<file path="src/rtl/usb_enc_pkg.sv">
// Shared types and constants for the USB packet encoder: FSM states, PID classes,
// SYNC pattern and CRC polynomials/presets.
package usb_enc_pkg;

    typedef enum logic [2:0] {
        ST_IDLE,
        ST_SYNC,
        ST_PID,
        ST_TOK,
        ST_CRC5,
        ST_DATA,
        ST_CRC16
    } state_t;

    typedef enum logic [1:0] {
        TOKEN,
        DATA,
        PID_ONLY
    } pid_class_t;

    localparam logic [7:0]  SYNC_PATTERN = 8'h80;
    localparam logic [4:0]  CRC5_POLY    = 5'b00101;
    localparam logic [15:0] CRC16_POLY   = 16'h8005;
    localparam logic [4:0]  CRC5_INIT    = 5'b11111;
    localparam logic [15:0] CRC16_INIT   = 16'hFFFF;

    // The two low PID bits alone decide what follows the PID on the wire.
    function automatic pid_class_t pid_class(input logic [3:0] pid);
        pid_class_t cls;
        case (pid[1:0])
            2'b01:   cls = TOKEN;
            2'b11:   cls = DATA;
            default: cls = PID_ONLY;
        endcase
        return cls;
    endfunction

endpackage

</file>
<file path="src/rtl/usb_crc_lfsr.sv">
// Serial CRC LFSR: feedback is the MSB xor the incoming bit, shifted left and
// folded into bit 0 and every polynomial tap.
module usb_crc_lfsr #(
    parameter int               WIDTH = 5,
    parameter logic [WIDTH-1:0] POLY  = '0,
    parameter logic [WIDTH-1:0] INIT  = '1
) (
    input  logic             clk,
    input  logic             rst_b,
    input  logic             clr,
    input  logic             en,
    input  logic             bit_in,
    output logic [WIDTH-1:0] crc
);

    logic [WIDTH-1:0] crc_reg;
    logic [WIDTH-1:0] crc_next;
    logic             fb;

    assign fb = crc_reg[WIDTH-1] ^ bit_in;

    genvar gi;
    generate
        for (gi = 0; gi < WIDTH; gi++) begin : g_tap
            if (gi == 0) begin : g_lsb
                assign crc_next[gi] = fb;
            end else begin : g_hi
                assign crc_next[gi] = crc_reg[gi-1] ^ (fb & POLY[gi]);
            end
        end
    endgenerate

    always_ff @(posedge clk or negedge rst_b) begin
        if (!rst_b) begin
            crc_reg <= INIT;
        end else if (clr) begin
            crc_reg <= INIT;
        end else if (en) begin
            crc_reg <= crc_next;
        end
    end

    assign crc = crc_reg;

endmodule

</file>
<file path="src/rtl/usb_pkt_serializer.sv">
// USB transmit packet encoder: latches a descriptor and streams SYNC, PID, token
// or payload and the matching CRC as LSB-first NRZ bits under valid/ready.
module usb_pkt_serializer
    import usb_enc_pkg::*;
#(
    parameter int MAX_BYTES = 64,
    parameter int LEN_W     = $clog2(MAX_BYTES + 1)
) (
    input  logic                   clk,
    input  logic                   rst_b,
    input  logic                   in_valid,
    output logic                   in_ready,
    input  logic [3:0]             in_pid,
    input  logic [10:0]            in_tok,
    input  logic [LEN_W-1:0]       in_len,
    input  logic [8*MAX_BYTES-1:0] in_data,
    output logic                   out_bit,
    output logic                   out_valid,
    input  logic                   out_ready,
    output logic                   out_last,
    output logic                   pkt_done,
    output logic                   len_err
);

    localparam int               CNT_W   = $clog2(8*MAX_BYTES + 1);
    localparam int               DATA_W  = 8*MAX_BYTES;
    localparam logic [LEN_W-1:0] MAX_LEN = LEN_W'(MAX_BYTES);

    state_t              state_reg, state_next;
    logic [CNT_W-1:0]    cnt_reg, cnt_next;
    logic [3:0]          pid_reg, pid_next;
    logic [10:0]         tok_reg, tok_next;
    logic [LEN_W-1:0]    len_reg, len_next;
    logic [DATA_W-1:0]   data_reg, data_next;
    logic [7:0]          byte_reg, byte_next;
    logic                pkt_done_reg, pkt_done_next;
    logic                len_err_reg, len_err_next;

    logic                accept;
    logic                fire;
    logic                last_bit;
    pid_class_t          cls;
    logic [CNT_W-1:0]    data_cnt;
    logic [4:0]          crc5;
    logic [15:0]         crc16;

    assign in_ready  = (state_reg == ST_IDLE);
    assign out_valid = (state_reg != ST_IDLE);
    assign accept    = in_valid && in_ready;
    assign fire      = out_valid && out_ready;
    assign last_bit  = (cnt_reg == '0);
    assign cls       = pid_class(pid_reg);
    assign data_cnt  = CNT_W'({len_reg, 3'b000}) - CNT_W'(1);
    assign pkt_done  = pkt_done_reg;
    assign len_err   = len_err_reg;

    usb_crc_lfsr #(.WIDTH(5), .POLY(CRC5_POLY), .INIT(CRC5_INIT)) u_crc5 (
        .clk    (clk),
        .rst_b  (rst_b),
        .clr    (accept),
        .en     (fire && (state_reg == ST_TOK)),
        .bit_in (out_bit),
        .crc    (crc5)
    );

    usb_crc_lfsr #(.WIDTH(16), .POLY(CRC16_POLY), .INIT(CRC16_INIT)) u_crc16 (
        .clk    (clk),
        .rst_b  (rst_b),
        .clr    (accept),
        .en     (fire && (state_reg == ST_DATA)),
        .bit_in (out_bit),
        .crc    (crc16)
    );

    always_comb begin
        state_next    = state_reg;
        cnt_next      = cnt_reg;
        pid_next      = pid_reg;
        tok_next      = tok_reg;
        len_next      = len_reg;
        data_next     = data_reg;
        byte_next     = byte_reg;
        pkt_done_next = 1'b0;
        len_err_next  = 1'b0;
        out_bit       = 1'b0;
        out_last      = 1'b0;

        // Every field branch below overrides this on its final bit, so it never wraps.
        if (fire && !last_bit) begin
            cnt_next = cnt_reg - CNT_W'(1);
        end

        case (state_reg)
            ST_IDLE: begin
                if (accept) begin
                    state_next   = ST_SYNC;
                    cnt_next     = CNT_W'(7);
                    byte_next    = SYNC_PATTERN;
                    pid_next     = in_pid;
                    tok_next     = in_tok;
                    data_next    = in_data;
                    len_next     = (in_len > MAX_LEN) ? MAX_LEN : in_len;
                    len_err_next = (in_len > MAX_LEN);
                end
            end
            ST_SYNC: begin
                out_bit = byte_reg[0];
                if (fire) begin
                    byte_next = {1'b0, byte_reg[7:1]};
                    if (last_bit) begin
                        state_next = ST_PID;
                        cnt_next   = CNT_W'(7);
                        byte_next  = {~pid_reg, pid_reg};
                    end
                end
            end
            ST_PID: begin
                out_bit  = byte_reg[0];
                out_last = last_bit && (cls == PID_ONLY);
                if (fire) begin
                    byte_next = {1'b0, byte_reg[7:1]};
                    if (last_bit) begin
                        case (cls)
                            TOKEN: begin
                                state_next = ST_TOK;
                                cnt_next   = CNT_W'(10);
                            end
                            DATA: begin
                                state_next = (len_reg == '0) ? ST_CRC16 : ST_DATA;
                                cnt_next   = (len_reg == '0) ? CNT_W'(15) : data_cnt;
                            end
                            default: begin
                                state_next    = ST_IDLE;
                                cnt_next      = '0;
                                pkt_done_next = 1'b1;
                            end
                        endcase
                    end
                end
            end
            ST_TOK: begin
                out_bit = tok_reg[0];
                if (fire) begin
                    tok_next = {1'b0, tok_reg[10:1]};
                    if (last_bit) begin
                        state_next = ST_CRC5;
                        cnt_next   = CNT_W'(4);
                    end
                end
            end
            ST_CRC5: begin
                out_bit  = ~crc5[cnt_reg[2:0]];
                out_last = last_bit;
                if (fire && last_bit) begin
                    state_next    = ST_IDLE;
                    cnt_next      = '0;
                    pkt_done_next = 1'b1;
                end
            end
            ST_DATA: begin
                out_bit = data_reg[0];
                if (fire) begin
                    data_next = {1'b0, data_reg[DATA_W-1:1]};
                    if (last_bit) begin
                        state_next = ST_CRC16;
                        cnt_next   = CNT_W'(15);
                    end
                end
            end
            ST_CRC16: begin
                out_bit  = ~crc16[cnt_reg[3:0]];
                out_last = last_bit;
                if (fire && last_bit) begin
                    state_next    = ST_IDLE;
                    cnt_next      = '0;
                    pkt_done_next = 1'b1;
                end
            end
            default: begin
                state_next = ST_IDLE;
                cnt_next   = '0;
            end
        endcase
    end

    always_ff @(posedge clk or negedge rst_b) begin
        if (!rst_b) begin
            state_reg    <= ST_IDLE;
            cnt_reg      <= '0;
            pid_reg      <= '0;
            tok_reg      <= '0;
            len_reg      <= '0;
            data_reg     <= '0;
            byte_reg     <= '0;
            pkt_done_reg <= 1'b0;
            len_err_reg  <= 1'b0;
        end else begin
            state_reg    <= state_next;
            cnt_reg      <= cnt_next;
            pid_reg      <= pid_next;
            tok_reg      <= tok_next;
            len_reg      <= len_next;
            data_reg     <= data_next;
            byte_reg     <= byte_next;
            pkt_done_reg <= pkt_done_next;
            len_err_reg  <= len_err_next;
        end
    end

endmodule

</file>
<file path="config.mk">
export PLATFORM = asap7
export DESIGN_NAME = usb_pkt_serializer
export DESIGN_NICKNAME = d
export VERILOG_FILES = /design/src/rtl/usb_enc_pkg.sv /design/src/rtl/usb_crc_lfsr.sv /design/src/rtl/usb_pkt_serializer.sv
export SDC_FILE = /design/constraint.sdc
export NUM_CORES = 1
export LEC_CHECK = 0
export ABC_AREA = 0
export CAP_MARGIN = 20
export CORE_ASPECT_RATIO = 1.4
export CORE_MARGIN = 2.5
export CORE_UTILIZATION = 30
export CORNER = BC
export DETAILED_ROUTE_END_ITERATION = 12
export DONT_BUFFER_PORTS = 1
export GPL_ROUTABILITY_DRIVEN = 0
export PLACE_DENSITY = 0.56
export SYNTH_ARGS = -nofsm -noshare
export SYNTH_HDL_FRONTEND = slang
export SYNTH_SLANG_ARGS = --single-unit
</file>
<file path="constraint.sdc">
# times in ps, capacitances in fF
create_clock -name clk -period 519 [get_ports clk]
set_input_delay 51.9 -clock clk [delete_from_list [all_inputs] [get_ports clk]]
set_output_delay 51.9 -clock clk [all_outputs]
set_load 1 [all_outputs]
</file>
<file path="asap7_excerpts/config.mk">
# Some lines of asap7/config.mk
# A value set with ?= is a default, which the design's own settings replace.
export DONT_USE_CELLS          = *x1p*_ASAP7* *xp*_ASAP7*
export DONT_USE_CELLS          += SDF* ICG*
export IO_PLACER_H             ?= M4
export IO_PLACER_V             ?= M5
export MIN_ROUTING_LAYER       ?= M2
export MIN_CLK_ROUTING_LAYER   ?= M4
export MAX_ROUTING_LAYER       ?= M7
</file>
<file path="asap7_excerpts/tech.lef">
# Some lines of asap7/lef/asap7_tech_1x_201209.lef
LAYER M2
  TYPE ROUTING ;
  DIRECTION HORIZONTAL ;
  WIDTH 0.018 ;
  PITCH 0.045 0.036 ;
END M2
LAYER M3
  TYPE ROUTING ;
  DIRECTION VERTICAL ;
  PITCH 0.036 ;
  WIDTH 0.018 ;
END M3
LAYER M4
  TYPE ROUTING ;
  DIRECTION HORIZONTAL ;
  PITCH 0.048 ;
  WIDTH 0.024 ;
END M4
LAYER M5
  TYPE ROUTING ;
  DIRECTION VERTICAL ;
  PITCH 0.048 ;
  WIDTH 0.024 ;
END M5
LAYER M6
  TYPE ROUTING ;
  DIRECTION HORIZONTAL ;
  PITCH 0.064 ;
  WIDTH 0.032 ;
END M6
LAYER M7
  TYPE ROUTING ;
  DIRECTION VERTICAL ;
  PITCH 0.064 ;
  WIDTH 0.032 ;
  TYPE ROUTING ;
  DIRECTION VERTICAL ;
END M7
# Some lines of asap7/lef/asap7sc7p5t_28_R_1x_220121a.lef
SITE asap7sc7p5t
  CLASS CORE ;
  SIZE 0.054 BY 0.270 ;
END asap7sc7p5t
</file>
<file path="asap7_excerpts/setRC.tcl">
# Some lines of asap7/setRC.tcl
# kohm/um and fF/um, for estimates until the routed wires are extracted.
set_layer_rc -layer M2 -resistance 4.62311E-02 -capacitance 1.84542E-01
set_layer_rc -layer M3 -resistance 3.63251E-02 -capacitance 1.53955E-01
set_layer_rc -layer M4 -resistance 2.03083E-02 -capacitance 1.89434E-01
set_layer_rc -layer M5 -resistance 1.93005E-02 -capacitance 1.71593E-01
set_layer_rc -layer M6 -resistance 1.18619E-02 -capacitance 1.76146E-01
set_layer_rc -layer M7 -resistance 1.25311E-02 -capacitance 1.47030E-01
set_wire_rc -signal -resistance 3.23151E-02 -capacitance 1.73323E-01
set_wire_rc -clock -resistance 5.13971E-02 -capacitance 1.44549E-01
</file>
<file path="asap7_excerpts/cells.lib">
/* An excerpt, not the whole library; the values are those that the flow read. Cells: for some kinds
   of gate, the type with the most total area after synthesis of the first run. Some cells of the
   worst setup path after layout of the first run are included. Some of that path's arcs have their
   delay table, in full. Further tables are examples, with their first few index points only. Units
   and nominal conditions, the same in each file, are given once. Everything else is left out. */
/* asap7/lib/NLDM/asap7sc7p5t_AO_RVT_FF_nldm_211120.lib.gz */
library (asap7sc7p5t_AO_RVT_FF_nldm_211120) {
  delay_model : table_lookup;
  capacitive_load_unit (1,ff);
  leakage_power_unit : "1pW";
  time_unit : "1ps";
  voltage_unit : "1V";
  nom_temperature : 0;
  nom_voltage : 0.77;
  operating_conditions (PVT_0P77V_0C) {
    process : 1;
    temperature : 0;
    voltage : 0.77;
  }
  cell (AOI21x1_ASAP7_75t_R) {
    area : 0.11664;
    leakage_power () {
      value : 80.7926;
    }
    pin (Y) {
      direction : output;
      function : "(!A1 * !B) + (!A2 * !B)";
      max_capacitance : 23.04;
    }
    pin (A1) {
      direction : input;
      capacitance : 1.23979;
      rise_capacitance : 1.22328;
      fall_capacitance : 1.23979;
    }
    pin (A2) {
      direction : input;
      capacitance : 1.08977;
      rise_capacitance : 1.08884;
      fall_capacitance : 1.08977;
    }
    pin (B) {
      direction : input;
      capacitance : 1.24162;
      rise_capacitance : 1.24162;
      fall_capacitance : 1.23913;
    }
  }
}
/* asap7/lib/NLDM/asap7sc7p5t_INVBUF_RVT_FF_nldm_220122.lib.gz */
library (asap7sc7p5t_INVBUF_RVT_FF_nldm_211120) {
  lu_table_template (delay_template_7x7_x1) {
    variable_1 : input_net_transition;
    variable_2 : total_output_net_capacitance;
  }
  cell (BUFx3_ASAP7_75t_R) {
    area : 0.08748;
    pin (Y) {
      direction : output;
      function : "A";
      max_capacitance : 92.16;
      timing () {
        related_pin : "A";
        timing_sense : positive_unate;
        timing_type : combinational;
        cell_fall (delay_template_7x7_x1) {
          index_1 ("5, 10, 20, 40, 80, 160, 320");
          index_2 ("1.44, 2.88, 5.76, 11.52, 23.04, 46.08, 92.16");
          values ( \
            "12.1753, 13.7857, 16.5021, 21.2998, 30.376, 48.2728, 83.9723", \
            "13.7892, 15.4008, 18.1104, 22.91, 31.9999, 49.9048, 85.5989", \
            "16.8735, 18.4813, 21.196, 26.0084, 35.091, 52.977, 88.6855", \
            "21.4569, 23.1935, 26.0286, 30.9357, 40.0614, 57.9568, 93.6266", \
            "27.9178, 29.7985, 32.795, 37.8172, 47.0131, 64.9496, 100.498", \
            "36.7644, 38.8452, 42.1467, 47.4446, 56.6964, 74.5096, 110.114", \
            "49.6091, 51.953, 55.6697, 61.3955, 71.0156, 88.8578, 124.479" \
          );
        }
      }
    }
    pin (A) {
      direction : input;
      capacitance : 0.693513;
      rise_capacitance : 0.693366;
      fall_capacitance : 0.693513;
    }
  }
  cell (INVx2_ASAP7_75t_R) {
    area : 0.05832;
    pin (Y) {
      direction : output;
      function : "!A";
      max_capacitance : 92.16;
      timing () {
        related_pin : "A";
        timing_sense : negative_unate;
        timing_type : combinational;
        cell_fall (delay_template_7x7_x1) {
          index_1 ("5, 10, 20, 40, 80, 160, 320");
          index_2 ("1.44, 2.88, 5.76, 11.52, 23.04, 46.08, 92.16");
          values ( \
            "4.47426, 6.20442, 9.5891, 16.3103, 29.6125, 56.3383, 109.688", \
            "5.5889, 7.70026, 11.1566, 17.8942, 31.1912, 57.9566, 111.218", \
            "7.02784, 9.84565, 14.151, 21.0103, 34.3626, 60.9401, 114.352", \
            "8.81972, 12.6278, 18.3764, 26.9845, 40.8532, 67.3162, 120.692", \
            "10.8972, 15.9492, 23.5895, 35.3561, 52.8341, 80.2448, 133.61", \
            "13.0908, 19.7824, 30.0078, 45.5245, 69.041, 104.484, 160.105", \
            "14.6247, 23.7224, 37.5652, 58.4144, 90.0868, 136.842, 207.862" \
          );
        }
      }
    }
    pin (A) {
      direction : input;
      capacitance : 1.32045;
      rise_capacitance : 1.31949;
      fall_capacitance : 1.32045;
    }
  }
}
/* asap7/lib/NLDM/asap7sc7p5t_OA_RVT_FF_nldm_211120.lib.gz */
library (asap7sc7p5t_OA_RVT_FF_nldm_211120) {
  power_lut_template (power_template_7x7_x1) {
    variable_1 : input_transition_time;
    variable_2 : total_output_net_capacitance;
  }
  cell (OA211x2_ASAP7_75t_R) {
    area : 0.11664;
    leakage_power () {
      value : 109.87;
    }
    pin (Y) {
      direction : output;
      function : "(A1 * B * C) + (A2 * B * C)";
      max_capacitance : 92.16;
      internal_power () {
        related_pin : "C";
        when : "(!A1 * A2 * B)";
        rise_power (power_template_7x7_x1) {
          index_1 ("5, 10, 20");
          index_2 ("1.44, 2.88");
          values ( \
            "0.241871, 0.248194", \
            "0.239628, 0.245737", \
            "0.236844, 0.242005" \
          );
        }
      }
    }
    pin (A1) {
      direction : input;
      capacitance : 0.541166;
      rise_capacitance : 0.536639;
      fall_capacitance : 0.541166;
    }
    pin (A2) {
      direction : input;
      capacitance : 0.570419;
      rise_capacitance : 0.570067;
      fall_capacitance : 0.570419;
    }
    pin (B) {
      direction : input;
      capacitance : 0.437017;
      rise_capacitance : 0.437017;
      fall_capacitance : 0.430291;
    }
    pin (C) {
      direction : input;
      capacitance : 0.447261;
      rise_capacitance : 0.447261;
      fall_capacitance : 0.439142;
    }
  }
}
/* asap7/lib/NLDM/asap7sc7p5t_SIMPLE_RVT_FF_nldm_211120.lib.gz */
library (asap7sc7p5t_SIMPLE_RVT_FF_nldm_250407) {
  lu_table_template (delay_template_7x7) {
    variable_1 : input_net_transition;
    variable_2 : total_output_net_capacitance;
  }
  cell (NAND2x1_ASAP7_75t_R) {
    area : 0.08748;
    cell_leakage_power : 73.0228;
    leakage_power () {
      value : 73.0228;
    }
    pin (Y) {
      direction : output;
      function : "(!A) + (!B)";
      max_capacitance : 46.08;
    }
    pin (A) {
      direction : input;
      capacitance : 1.07898;
      rise_capacitance : 1.07898;
      fall_capacitance : 1.04531;
    }
    pin (B) {
      direction : input;
      capacitance : 1.08055;
      rise_capacitance : 1.07894;
      fall_capacitance : 1.08055;
    }
  }
  cell (OR4x1_ASAP7_75t_R) {
    area : 0.10206;
    pin (Y) {
      direction : output;
      function : "(A) + (B) + (C) + (D)";
      max_capacitance : 46.08;
      timing () {
        related_pin : "B";
        timing_sense : positive_unate;
        timing_type : combinational;
        cell_fall (delay_template_7x7) {
          index_1 ("5, 10, 20, 40, 80, 160, 320");
          index_2 ("0.72, 1.44, 2.88, 5.76, 11.52, 23.04, 46.08");
          values ( \
            "23.7375, 26.6206, 31.3224, 39.2383, 53.3601, 80.29, 133.599", \
            "24.6858, 27.5613, 32.2623, 40.1823, 54.3012, 81.2437, 134.549", \
            "26.8262, 29.6945, 34.3977, 42.3257, 56.4516, 83.3903, 136.705", \
            "30.6761, 33.656, 38.4304, 46.4657, 60.6175, 87.5741, 140.866", \
            "36.7553, 39.7957, 44.6894, 52.8877, 67.3359, 94.4555, 147.783", \
            "47.0093, 50.2154, 55.2873, 63.6032, 78.1147, 105.36, 159.013", \
            "63.9752, 67.4709, 72.9623, 81.5975, 96.3486, 123.581, 177.147" \
          );
        }
      }
    }
    pin (A) {
      direction : input;
      capacitance : 0.65693;
      rise_capacitance : 0.65693;
      fall_capacitance : 0.65538;
    }
    pin (B) {
      direction : input;
      capacitance : 0.613645;
      rise_capacitance : 0.602144;
      fall_capacitance : 0.613645;
    }
    pin (C) {
      direction : input;
      capacitance : 0.612334;
      rise_capacitance : 0.599666;
      fall_capacitance : 0.612334;
    }
    pin (D) {
      direction : input;
      capacitance : 0.630443;
      rise_capacitance : 0.61667;
      fall_capacitance : 0.630443;
    }
  }
}
/* asap7/lib/NLDM/asap7sc7p5t_SEQ_RVT_FF_nldm_220123.lib */
library (asap7sc7p5t_SEQ_RVT_FF_nldm_220123) {
  power_lut_template (passive_power_template_7x1) {
    variable_1 : input_transition_time;
  }
  cell (DFFASRHQNx1_ASAP7_75t_R) {
    area : 0.37908;
    leakage_power () {
      value : 190.671;
    }
    pin (QN) {
      direction : output;
      function : "IQN";
      max_capacitance : 46.08;
    }
    pin (CLK) {
      direction : input;
      capacitance : 0.503152;
      rise_capacitance : 0.503152;
      fall_capacitance : 0.502958;
      internal_power () {
        when : "(!D * !RESETN * !SETN * !QN)";
        rise_power (passive_power_template_7x1) {
          index_1 ("5, 10");
          values ( \
            "0.3345, 0.32966" \
          );
        }
      }
    }
    pin (D) {
      direction : input;
      capacitance : 0.623429;
      rise_capacitance : 0.623429;
      fall_capacitance : 0.620511;
    }
    pin (RESETN) {
      direction : input;
      capacitance : 0.802909;
      rise_capacitance : 0.802909;
      fall_capacitance : 0.800303;
    }
    pin (SETN) {
      direction : input;
      capacitance : 1.16446;
      rise_capacitance : 1.16211;
      fall_capacitance : 1.16446;
    }
    ff (IQN,IQNN) {
      clear : "!SETN";
      clocked_on : "CLK";
      next_state : "!D";
      preset : "!RESETN";
    }
  }
}
</file>
Yosys cells after proc, flatten, opt, wreduce, memory -nomap -nowiden
Index checks and enable logic that the tools add are counted.
Storage, ports and cells
  register bits after elaboration: 578
  latch bits: 0
  bits in writable memories: 0
  memories: 0
  bits of input ports: 538
  ROM bits: 0
Operators by class
  equal/unequal tests: 20
  multiplexer cells: 57
  $add $sub $neg: 2
  shift-type cells: 0
  order comparisons: 3
  $mul: 0
  bitwise gates (word level): 8
  reductions and logical operators: 26
  div/mod/pow operators: 0
Operators with widths (number)
  2-to-1 mux 512 bit: 2
  case mux 512 bit (2 select lines): 1
  2-to-1 mux 10 bit: 12
  case mux 10 bit (6 select lines): 1
  2-to-1 mux 16 bit: 2
  2-to-1 mux 8 bit: 4
  2-to-1 mux 3 bit: 10
  case mux 8 bit (3 select lines): 1
  2-to-1 mux 11 bit: 2
  case mux 11 bit (2 select lines): 1
  case mux 10 bit (2 select lines): 1
  subtractor 10 x 1 -> 10 bit (second input constant): 2
  case mux 3 bit (6 select lines): 1
  inequality test 2 bit (second input constant): 8
  zero test 10 bit: 1
  2-to-1 mux 5 bit: 2
  AND reduction 10 bit: 1
  equality test 3 bit (second input constant): 3
  2-to-1 mux 1 bit: 8
  nonzero test 2 bit: 4
  greater-than comparator 7 bit (second input constant): 1
  logical AND 1 bit: 7
  zero test 7 bit: 1
  2-to-1 mux 7 bit: 1
  25 further kinds: 39

Longest topological paths before layout
Gate-level depths: netlist of the first run.
  depth in word-level cells: 8
  gate-level depth with buffers: 10

By module
Synthesis of the first run repeated with hierarchy kept, for this count alone.
Second synthesis, totals
  cell total of the unflattened synthesis: 2731
  area total of the unflattened synthesis: 437.531 µm²
Modules (own cells, without submodules)
  usb_pkt_serializer: area an instance 421.231 µm², seq. area each 211.148 µm², cells each 2613, instances 1
  usb_crc_lfsr (u_crc16): area an instance 12.466 µm², seq. area each 6.065 µm², cells each 89, instances 1
  usb_crc_lfsr (u_crc5): area an instance 3.835 µm², seq. area each 1.895 µm², cells each 29, instances 1

Worst setup path after synthesis of the first run
OpenSTA, ideal clock, no wires.
  path type: register -> output
  start point: register cnt_reg[0]
  end point: output port out_bit
  arrival time: 182.7 ps
  setup slack: 284.4 ps
  data required time: 467.1 ps
  stages on the path, launching flop included: 9
  path buffers: 2
  cells stage by stage: DFFASRHQNx1 BUFx3 BUFx3 NAND2x1 OA211x2 OR5x1 NOR2x1 NOR3x1 INVx1
Between the ends
  word-level cells in the longest chain between the ends: 4
  elaborated cells between the ends (all ways): 7
  those cells by class: 5 x mux; 2 x bitwise
Ends and longest elaborated chain
  start, declared: line usb_pkt_serializer.sv:30  | logic [CNT_W-1:0] cnt_reg, cnt_next;
  start signal, assigned: line usb_pkt_serializer.sv:199  | cnt_reg <= cnt_next;
  binary-select mux 1 bit (select 4 bit) / binary-select mux 1 bit (select 3 bit) (equally long branches): line usb_pkt_serializer.sv:171, usb_pkt_serializer.sv:152
  2-to-1 mux 1 bit, on equally long branches: line usb_pkt_serializer.sv:171, usb_pkt_serializer.sv:152
  inverter 1 bit, on equally long branches: line usb_pkt_serializer.sv:171, usb_pkt_serializer.sv:152
  case mux 1 bit (5 select lines) (*): line usb_pkt_serializer.sv:93  | case (state_reg)
  end, declared: line usb_pkt_serializer.sv:17  | output logic out_bit,
Every way passes the cells marked *; elsewhere a longest branch is shown, timed or not. The select of a mux whose other input is x is not followed.

Final worst setup path of the first run
  start point: register state_reg[1]
  end point: register data_reg[41]
Between the ends
  word-level cells in the longest chain between the ends: 4
  elaborated cells between the ends (all ways): 10
  those cells by class: 3 x eq/ne; 1 x mux; 6 x reduce/logical
Ends and longest elaborated chain
  start, declared: line usb_pkt_serializer.sv:29  | state_t state_reg, state_next;
  start signal, assigned: line usb_pkt_serializer.sv:198  | state_reg <= state_next;
  nonzero test 3 bit / zero test 3 bit (equally long branches): line usb_pkt_serializer.sv:48, usb_pkt_serializer.sv:47, usb_pkt_serializer.sv:93
  logical AND 1 bit, on equally long branches: line usb_pkt_serializer.sv:50, usb_pkt_serializer.sv:49
  inequality test 2 bit (no source line) / inequality test 2 x 1 -> 1 bit (equally long branches)
  AND reduction 3 bit (no source line)
  end signal, assigned: line usb_pkt_serializer.sv:203  | data_reg <= data_next;
  end, declared: line usb_pkt_serializer.sv:34  | logic [DATA_W-1:0] data_reg, data_next;
Parallel ways exist; a longest one is shown, timed or not.
A chain may end at the register's enable or synchronous reset.

The excerpt's cells in the synthesized netlist of the first run
Instances and area
  DFFASRHQNx1: number 578, area of all instances 219.108 µm²
  OA211x2: number 533, area of all instances 62.169 µm²
  AOI21x1: number 530, area of all instances 61.819 µm²
  NAND2x1: number 547, area of all instances 47.852 µm²
  BUFx3: number 25, area of all instances 2.187 µm²
  OR4x1: number 6, area of all instances 0.612 µm²
  INVx2: number 2, area of all instances 0.117 µm²
  other types (33): number 494, area of all instances 45.256 µm²
  total: number 2715, area of all instances 439.120 µm²

Cell delays on the worst setup path of the routed design of the first run
Loads are pin plus wire capacitance. Wire resistance can move a delay away from a plain table lookup.
Start of the path
  path type: register -> register
  clock arrival at the launching flip-flop: 75.7 ps
Arcs
  DFFASRHQNx1: arc CLK -> QN, edge in and out rise -> rise, wire delay to the input 0.0 ps, slew at the input 13.6 ps, fanout 21, load 16.61 fF, arc delay 87.0 ps
  INVx2: arc A -> Y, edge in and out rise -> fall, wire delay to the input 2.3 ps, slew at the input 111.4 ps, fanout 10, load 7.73 fF, arc delay 30.4 ps
  OR4x1: arc B -> Y, edge in and out fall -> fall, wire delay to the input 0.3 ps, slew at the input 42.9 ps, fanout 10, load 9.54 fF, arc delay 55.6 ps
  AND2x6: arc B -> Y, edge in and out fall -> fall, wire delay to the input 0.7 ps, slew at the input 57.0 ps, fanout 76, load 101.49 fF, arc delay 41.1 ps
  BUFx3: arc A -> Y, edge in and out fall -> fall, wire delay to the input 70.7 ps, slew at the input 230.5 ps, fanout 34, load 43.48 fF, arc delay 70.1 ps
  AOI21x1: arc A2 -> Y, edge in and out fall -> rise, wire delay to the input 18.2 ps, slew at the input 102.0 ps, fanout 1, load 0.72 fF, arc delay 18.6 ps
At the end point
  arrival time: 470.9 ps
  data required time: 573.5 ps
  setup slack: 102.6 ps

==> results of run 1 <==
[logic make-up after synthesis]
| family | Yosys count |
|---|---|
| AOI/OAI and AO/OA | 1167 |
| xor gates and xnor gates | 7 |
| buffers and inverters | 297 |
| DFF | 578 |
| other | 1 |
| and+or+nand+nor | 665 |
[worst max-delay path, cell delays in order, from the launching register on]
cell	delay, ps
DFFASRHQNx1	87
INVx2	30
OR4x1	56
AND2x6	41
BUFx3	70
AOI21x1	19
[path summary, 6_finish.rpt]
kind	endpoint	slack (ps)	cells past startpoint
max	data_reg[41]	103	5
min	data_reg[335]	1	3
max reg2reg	data_reg[41]	103	5
min reg2reg	u_crc5.crc[3]	32	1
max in group asynchronous	data_reg[374]	229	7
min in group asynchronous	data_reg[78]	15	4
[power groups by stage]
| stage | combinational [mW] | clock, mW | sequential, mW |
|---|---|---|---|
| 3_3_place_gp | 1.62 | 0 | 3.47 |
| 4_1_cts | 1.87 | 1.57 | 3.43 |
| 2_1_floorplan | 1.55 | 0 | 3.36 |
| 5_1_grt | 2.06 | 1.61 | 3.48 |
| 6_report | 1.95 | 1.53 | 3.43 |
| 3_5_place_dp | 1.65 | 0 | 3.47 |
[cells in the mapped netlist, types with 18 or more instances]
cell	instances
OR3x1	25
BUFx2	217
AND3x1	18
INVx1	35
AOI21x1	530
OA211x2	533
DFFASRHQNx1	578
AO21x1	31
AND2x2	23
BUFx3	25
NAND2x1	547
OA21x2	23
[metal layers]
metal  track usage, %  wire, um
M2               17.2      4710
M3               12.2      5150
M4               4.35      1660
M5               2.47       471
M6                  0         0
M7                  0         0
[through the flow]
step                      hold WS (ps)  cells  setup slack [ps]
after floorplan                   26.1   3292               284
after global placement            38.0   3518               157
after detailed placement          38.4   3518               152
after CTS                        -23.5   4292               116
after global routing            -0.209   4592              98.8
final                             1.38   4592               103
[cell type report]
cell class | count | area [um^2] | share of cell area, %
tap | 416 | 12.1 | 2.19
clock inverter | 19 | 2.61 | 0.471
timing repair buffer | 1086 | 82.8 | 14.9
tie | 578 | 25.3 | 4.56
inverter | 38 | 1.76 | 0.318
sequential | 578 | 219 | 39.5
multi-input combinational | 1839 | 196 | 35.4
clock buffer | 38 | 14.6 | 2.64
[repair_timing]
action,in CTS,in global routing
hold buffers,717,298
setup buffers,0,0
endpoints found under the hold margin,672,224
setup endpoints to repair,0,0
==> impl_results.md, run 1 <==
- Post-synthesis adder-cell area fraction: 0%
- Power per cell area: 12500 nW/um^2
- Max Clk Rate: 2400 MHz
- Fraction of layout cells with a size suffix above 1: 42.0%
- Switching power total: 2.26 mW
- Main synth FF type: DFFASRHQNx1
- Cell taking the most area after synthesis: DFFASRHQNx1
- Final setup violation count: 0
- Xor and xnor fraction of the mapped netlist area: 0.256%
- Detailed Place HPWL: 8380 um
- Die Ht: 50.3 um
- Most common cell after layout, fill and taps aside: BUFx2
- Final Hold Fails: 0
- Critical Path AT: 471 ps
- DRC: 0
- Synth Warn #: 1
- Pwr Total: 6.92 mW
- Hold Path Origin: in_data[335]
- Normalized max-slew margin: -8.99%
- Clock Power Share: 22.2%
- Overflow after GRT: 0
- Max Clock Skew: 13.6 ps
- First-pass GRT wire length: 17600 um
- Routed WL per cell: 2.61 um
- Htree depth: 1
- CTS tree: done
- Mapped Avg Cell Area: 0.162 um^2
- Yosys top cell area share: 49.9%
- Cell area after synthesis: 439 um^2
- Routed vias: 33700
- Hold Crit Class: in2reg
- Compound-Gate Fraction of Synth Area: 31.0%
- Worst-path clk slew: 16 ps
- ANT cells: 0
- # port buffers: 0
- Post-Route WL: 12000 um
- Main combinational cell family by area after synthesis: compound AO/OA/AOI/OAI gates
- Period utilisation layout: 80.2%
- First-pass DRT Iterations: 4
- Sequential Power Share: 49.6%
- Total negative setup slack: 0 ps
- CTS Sinks: 578
- Initial core utilization: 30.3%
- Final ANT Viol Nets: 0
- Layout fillers: 6687
- Rows: 166
- FFs w/ async S/R, synth: 100%
- Setup CP Type: reg2reg
- Vias in the first global route: 28800
- Drt initial violations: 947
- Yosys cell types: 40
- R2r startpoint: state_reg[1]
- Post-cts resize count: 0
- CP Launch Type: flip-flop
- Root Buffer: BUFx16f
- Die area: 1880 um^2
- Endpoint class of the critical path: flip-flop
- CTS buffer count: 31
- Longest Clk Path Bufs: 3
- Sequential area share after synthesis: 49.9%
- Worst-margin pin slew: 349 ps
- Logic pwr share: 28.2%
- RSZ-0062 raised after global routing: no
- I/O pin count: 544
- Worst-skew pair later-pin latency: 78 ps
- Final Util: 38.3%
- Worst EP required: 573 ps
- Status: finished with violations
- Max Transition Viols Final: 47
- Area delta synth->final: 26.3%
- Worst setup startpoint: state_reg[1]
- Pleak: 306 nW
- DR vias/cell: 7.33
- Peak VDD IR: 7450 uV
- Core ar.: 1450 um^2
- Yosys reg bits: 578
- Max reg flops: 512
- Synth area leaders: DFFASRHQNx1, OA211x2, AOI21x1
- Syn Inst Count: 2715
- Placed cell areas: 463 um^2
- DIE WIDTH: 37.3 um
- Total global-route track usage: 7.28%
- Internal power: 4.66 mW
- Final nets: 4690
- Failing checks: slew limit
- Maxcap violations: 0
- Net Sw Frac: 32.6%
- Simple-Gate Fraction of Synth Area: 13.4%
- Final design instance area without fill: 555 um^2
- Most frequent cells in the layout: BUFx2, DFFASRHQNx1, TIEHIx1
- Largest net degree at the start of global routing: 153
- CP max FO: 76
- Fin crit period: 416 ps
No activity file was read; power rests on OpenSTA's default activity.
==> run 2, diff against run 1 <==
==> constraint.sdc (replaced) <==
# times in ps, capacitances in fF
create_clock -name clk -period 421 [get_ports clk]
set_input_delay 42.1 -clock clk [delete_from_list [all_inputs] [get_ports clk]]
set_output_delay 42.1 -clock clk [all_outputs]
set_load 1 [all_outputs]
==> impl_results.md, run 2 (synthesis gave the netlist of run 1 again) <==
- Routed vias: 35100 (+4.4%)
- Seq. cell area: 219 um^2 (unchanged)
- Final Util: 39.9% (+1.6 points)
- Max Clock Skew: 15.2 ps (+1.60 ps)
- Final nets: 5016 (+7.0%)
- Maxcap violations: 0 (unchanged)
- Worst Hold Depth: 4 (+1)
- Depth of the most critical reg-to-reg path: 7 (+2)
- Total global-route track usage: 7.38% (+0.11 points)
- Final ANT Viol Nets: 0 (unchanged)
- Drt initial violations: 1015 (+7.2%)
- Layout fillers: 6694 (+0.10%)
- Routed length on M2: 4740 um (+0.72%)
- Post-cts resize count: 0 (unchanged)
- I/O pin count: 544 (unchanged)
- Root Buffer: BUFx16f
- Post CTS Setup Buffer Count: 0 (unchanged)
- CTS Sinks: 578 (unchanged)
- Detailed Place HPWL: 8670 um (+3.5%)
- CTS tree: done
- Power per cell area: 15000 nW/um^2 (+20%)
- Htree depth: 1 (unchanged)
- Endpoint class of the critical path: primary output
- Max Transition Viols Final: 0 (-100%)
- Hold Crit Class: in2reg
- Largest net degree at the start of global routing: 92 (-40%)
- WL M4: 1670 um (+0.12%)
- Hold Path Sink: data_reg[291]
- Post-Route WL: 12300 um (+2.6%)
- Most common cell after layout, fill and taps aside: BUFx2
- Rows: 166 (unchanged)
- CTS buffer count: 30 (-3.2%)
- M3 routed WL: 5470 um (+6.1%)
- Worst setup startpoint: state_reg[2]
- Overflow after GRT: 0 (unchanged)
- CP max FO: 18 (-76%)
- Multi-input logic area: 196 um^2 (unchanged)
- Die Ht: 50.3 um (unchanged)
- Final design instance area without fill: 578 um^2 (+4.2%)
- # port buffers: 0 (unchanged)
- Core ar.: 1450 um^2 (unchanged)
- DRC: 0 (unchanged)
- Worst EP required: 379 ps (-195 ps)
- Total negative setup slack: 0 ps (unchanged)
- Final setup violation count: 0 (unchanged)
- DIE WIDTH: 37.3 um (unchanged)
- Critical Path AT: 339 ps (-132 ps)
- Hold Path Origin: in_data[291]
- R2r startpoint: state_reg[2]
- Routed WL per cell: 2.50 um (-4.2%)
- CP Launch Type: flip-flop
- Normalized max-slew margin: 38.1% (+47 points)
- Worst-skew pair later-pin latency: 79 ps (about the same)
- Peak VDD IR: 7810 uV (+4.8%)
- Pleak: 327 nW (+6.9%)
- Final Hold Fails: 0 (unchanged)
- Flop2flop setup slack: 45 ps (-58 ps)
- DR vias/cell: 7.15 (-2.5%)
- Reg-to-Reg End: data_reg[74]
- Worst-margin pin slew: 198 ps (-151 ps)
- Longest Clk Path Bufs: 3 (unchanged)
- Worst-path clk slew: 28 ps (+13 ps)
- Max reg flops: 512 (unchanged)
- Placed cell areas: 466 um^2 (+0.61%)
- Status: finished, final reports clean
- First-pass GRT wire length: 17700 um (+0.51%)
- Initial core utilization: 30.3% (unchanged)
- Fraction of layout cells with a size suffix above 1: 46.2% (+4.2 points)
- Max Used Layer: M5
- RSZ-0062 raised after global routing: no
- Area delta synth->final: 31.6%
- Hold Slack: 2.35 ps (+0.971 ps)
- Fin crit period: 381 ps
- Period utilisation layout: 90.4%
- First-pass DRT Iterations: 4 (unchanged)
- Setup CP Type: reg2out
- ANT cells: 0 (unchanged)
- Most frequent cells in the layout: BUFx2, DFFASRHQNx1, TIEHIx1
- Vias in the first global route: 28800 (-0.12%)
- Max Clk Rate: 2630 MHz
- Die area: 1880 um^2 (unchanged)
## run 2: cell types whose count changed in the layout (fill, tap and decap cells not counted), moves of 4 or more
cell    previous run  this run
BUFx2           1016      1317
BUFx3             43        62
BUFx6f            24        32
BUFx8              1         6
INVx3              6         2
## run 2: critical path: stages (launching register included)
cell and delay [ps]:
DFFASRHQNx1 84, INVx1 57, AND4x1 37, AO221x1 20
OR2x2 25, NOR3x1 17, INVx1 15
## run 2: layout make-up
cell class | count | share of cell area [%]
clock buffer | 40 | 2.59
clock inverter | 14 | 0.257
inverter | 38 | 0.305
multi-input combinational | 1839 | 34.0
sequential | 578 | 37.9
tap | 416 | 2.10
tie | 578 | 4.37
timing repair buffer | 1413 | 18.5
## run 2: what timing repair did
item / in CTS / in global routing
hold endpoints to repair: 612 / 302
setup endpoints to repair: 0 / 0
hold buffers: 722 / 595
## run 2: worst max-delay path by stage
stage | end | slack, ps | depth (start not counted)
after floorplan | out_bit | 196 | 8
after global placement | data_reg[279] | 99 | 6
after detailed placement | data_reg[281] | 98 | 6
after CTS | out_bit | 40 | 6
after global routing | out_bit | 30 | 6
final | out_bit | 40 | 6
## run 2: routing by layer
layer	vias up	track usage (%)
M1	12700	-
M2	20000	16.6
M3	2241	12.9
M4	209	4.74
M5	0	2.32
M6	0	0
M7	-	0
## run 2: through the flow
stage | total power, mW | worst slack (ps) | cells
after floorplan | 6.05 | 196 | 3292
after global placement | 6.31 | 98.7 | 3545
after detailed placement | 6.34 | 98.3 | 3545
after CTS | 8.44 | 40.5 | 4321
after global routing | 8.91 | 30.0 | 4916
final | 8.64 | 40.3 | 4916
## run 2: report_power, final
group | internal, mW | leakage (nW) | switching [mW]
sequential | 3.47 | 71.7 | 0.748
combinational | 1.29 | 239 | 1.28
clock | 1.09 | 16.3 | 0.772
==> run 3, diff against run 2 <==
==> constraint.sdc (replaced) <==
# times in ps, capacitances in fF
create_clock -name clk -period 421 [get_ports clk]
set_input_delay 84.2 -clock clk [delete_from_list [all_inputs] [get_ports clk]]
set_output_delay 84.2 -clock clk [all_outputs]
set_load 1 [all_outputs]
==> impl_results.md, run 3 (synthesis gave the netlist of run 1 again) <==
- Core ar.: 1450 um^2 (unchanged)
- Final nets: 3708 (-26%)
- Die area: 1880 um^2 (unchanged)
- Worst-margin pin slew: 308 ps (+110 ps)
- Final Hold Fails: 0 (unchanged)
- CTS tree: done
- Setup WS pre-CTS: 89.1 ps (-9.15 ps)
- Htree depth: 1 (unchanged)
- Hold Crit Class: in2async
- Root Buffer: BUFx16f
- CTS buffer count: 31 (+3.3%)
- ANT cells: 0 (unchanged)
- Period utilisation layout: 92.2% (+1.7 points)
- DRC: 0 (unchanged)
- # port buffers: 0 (unchanged)
- Status: finished, final reports clean
- First-pass GRT wire length: 16800 um (-5.0%)
- Final setup violation count: 0 (unchanged)
- Max reg flops: 512 (unchanged)
- Die Ht: 50.3 um (unchanged)
- Rows: 166 (unchanged)
- Most frequent cells in the layout: DFFASRHQNx1, TIEHIx1, NAND2x1
- Maxcap violations: 0 (unchanged)
- Post-placement cell count: 3539 (-0.17%)
- Max Transition Viols Final: 0 (unchanged)
- Overflow after GRT: 0 (unchanged)
- DIE WIDTH: 37.3 um (unchanged)
- Post CTS Setup Buffer Count: 0 (unchanged)
- Normalized max-slew margin: 3.63% (-34 points)
- Detailed Place HPWL: 8550 um (-1.4%)
- Max Clock Skew: 11.2 ps (-4.05 ps)
- Fin crit period: 388 ps (+7.22 ps)
- Worst EP required: 337 ps (-42 ps)
- Drt initial violations: 938 (-7.6%)
- Initial core utilization: 30.3% (unchanged)
- Area delta synth->final: 10.1%
- Setup CP Type: reg2out
- Routed vias: 28900 (-18%)
- Layout fillers: 6609 (-1.3%)
- CTS Sinks: 578 (unchanged)
- Power per cell area: 16900 nW/um^2 (+13%)
- Largest net degree at the start of global routing: 183 (+99%)
- Vias in the first global route: 25700 (-10%)
- DR vias/cell: 7.99 (+12%)
- I/O pin count: 544 (unchanged)
- First-pass DRT Iterations: 4 (unchanged)
- Setup WS post-layout: 33.0 ps (-7.22 ps)
- Worst-skew pair later-pin latency: 77 ps (-3 ps)
- Routed WL per cell: 3.20 um (+28%)
- CP Launch Type: flip-flop
- Depth of the most critical reg-to-reg path: 6 (-1)
- Pleak: 262 nW (-20%)
- Final ANT Viol Nets: 0 (unchanged)
- Endpoint class of the critical path: primary output
- Worst-path clk slew: 16 ps (-12 ps)
- Longest Clk Path Bufs: 3 (unchanged)
- Total negative setup slack: 0 ps (unchanged)
- Final std cells w/o fill: 3611 (-27%)
- CP max FO: 16 (-2)
- Max Clk Rate: 2580 MHz (-1.9%)
- Post-Route WL: 11500 um (-6.1%)
- Fraction of layout cells with a size suffix above 1: 24.2% (-22 points)
- Peak VDD IR: 7980 uV (+2.2%)
- Critical Path AT: 304 ps (-35 ps)
- RSZ-0062 raised after global routing: no
- Total global-route track usage: 7.11% (-0.27 points)
## run 3: changes by cell type in the layout (fill, tap and decap cells not counted), moves of 2 or more
cell and change:
BUFx3 -2, INVx3 +2, BUFx2 -1302, INVx4 -3, BUFx6f -3, BUFx16f +2, BUFx8 -4, CKINVDCx5p33 +2
## run 3: repair_timing
| action | 4_1_cts | 5_1_grt |
|---|---|---|
| hold endpoints to repair | 20 | 0 |
| setup endpoints to repair | 0 | 1 |
| resized for setup | 0 | 1 |
| hold buffers | 12 | 0 |
## run 3: final cells by class
class | instances | area, um^2 | area share (%)
Sequential cell | 578 | 219 | 45.3
Multi-Input combinational cell | 1839 | 196 | 40.6
Tie cell | 578 | 25.3 | 5.23
Clock buffer | 39 | 14.5 | 2.99
Tap cell | 416 | 12.1 | 2.51
Timing Repair Buffer | 104 | 11.4 | 2.36
Clock inverter | 19 | 3.02 | 0.624
Inverter | 38 | 1.78 | 0.368
## run 3: metrics by stage
stage	hold WS, ps	total power [mW]	area [um^2]	utilization, %
floorplan	37.2	6.05	464	-
global route	6.99	8.43	484	33.4
detailed placement	38.3	6.33	465	32.1
global placement	38.0	6.30	465	32.1
finish	18.1	8.15	484	33.4
CTS	2.86	8.20	483	33.4
## run 3: worst paths after layout
kind | to | start | slack [ps]
setup / recovery | out_bit | cnt_reg[0] | 33
hold / removal | data_reg[286] | rst_b | 18
setup reg to reg | data_reg[97] | state_reg[0] | 46
hold reg to reg | u_crc5.crc[3] | u_crc5.crc[2] | 38
max in group asynchronous | data_reg[503] | rst_b | 133
min in group clk | data_reg[1] | in_data[1] | 19
## run 3: power by group
part,switching [mW],internal [mW]
logic,1.12,0.941
registers,0.737,3.46
clock network,0.808,1.07
total,2.67,5.48
## run 3: per-layer routing
metal	global-route usage [%]	wire, um
M7	0	0
M6	0	0
M5	2.76	688
M4	5.27	1980
M3	11.6	4660
M2	15.9	4220
## run 3: worst max-delay path: stages (launching register included)
cell	delay, ps
DFFASRHQNx1	85
BUFx6f	30
NAND2x1	7
OA211x2	27
AO21x1	18
AOI211x1	19
NOR3x1	21
INVx1	14
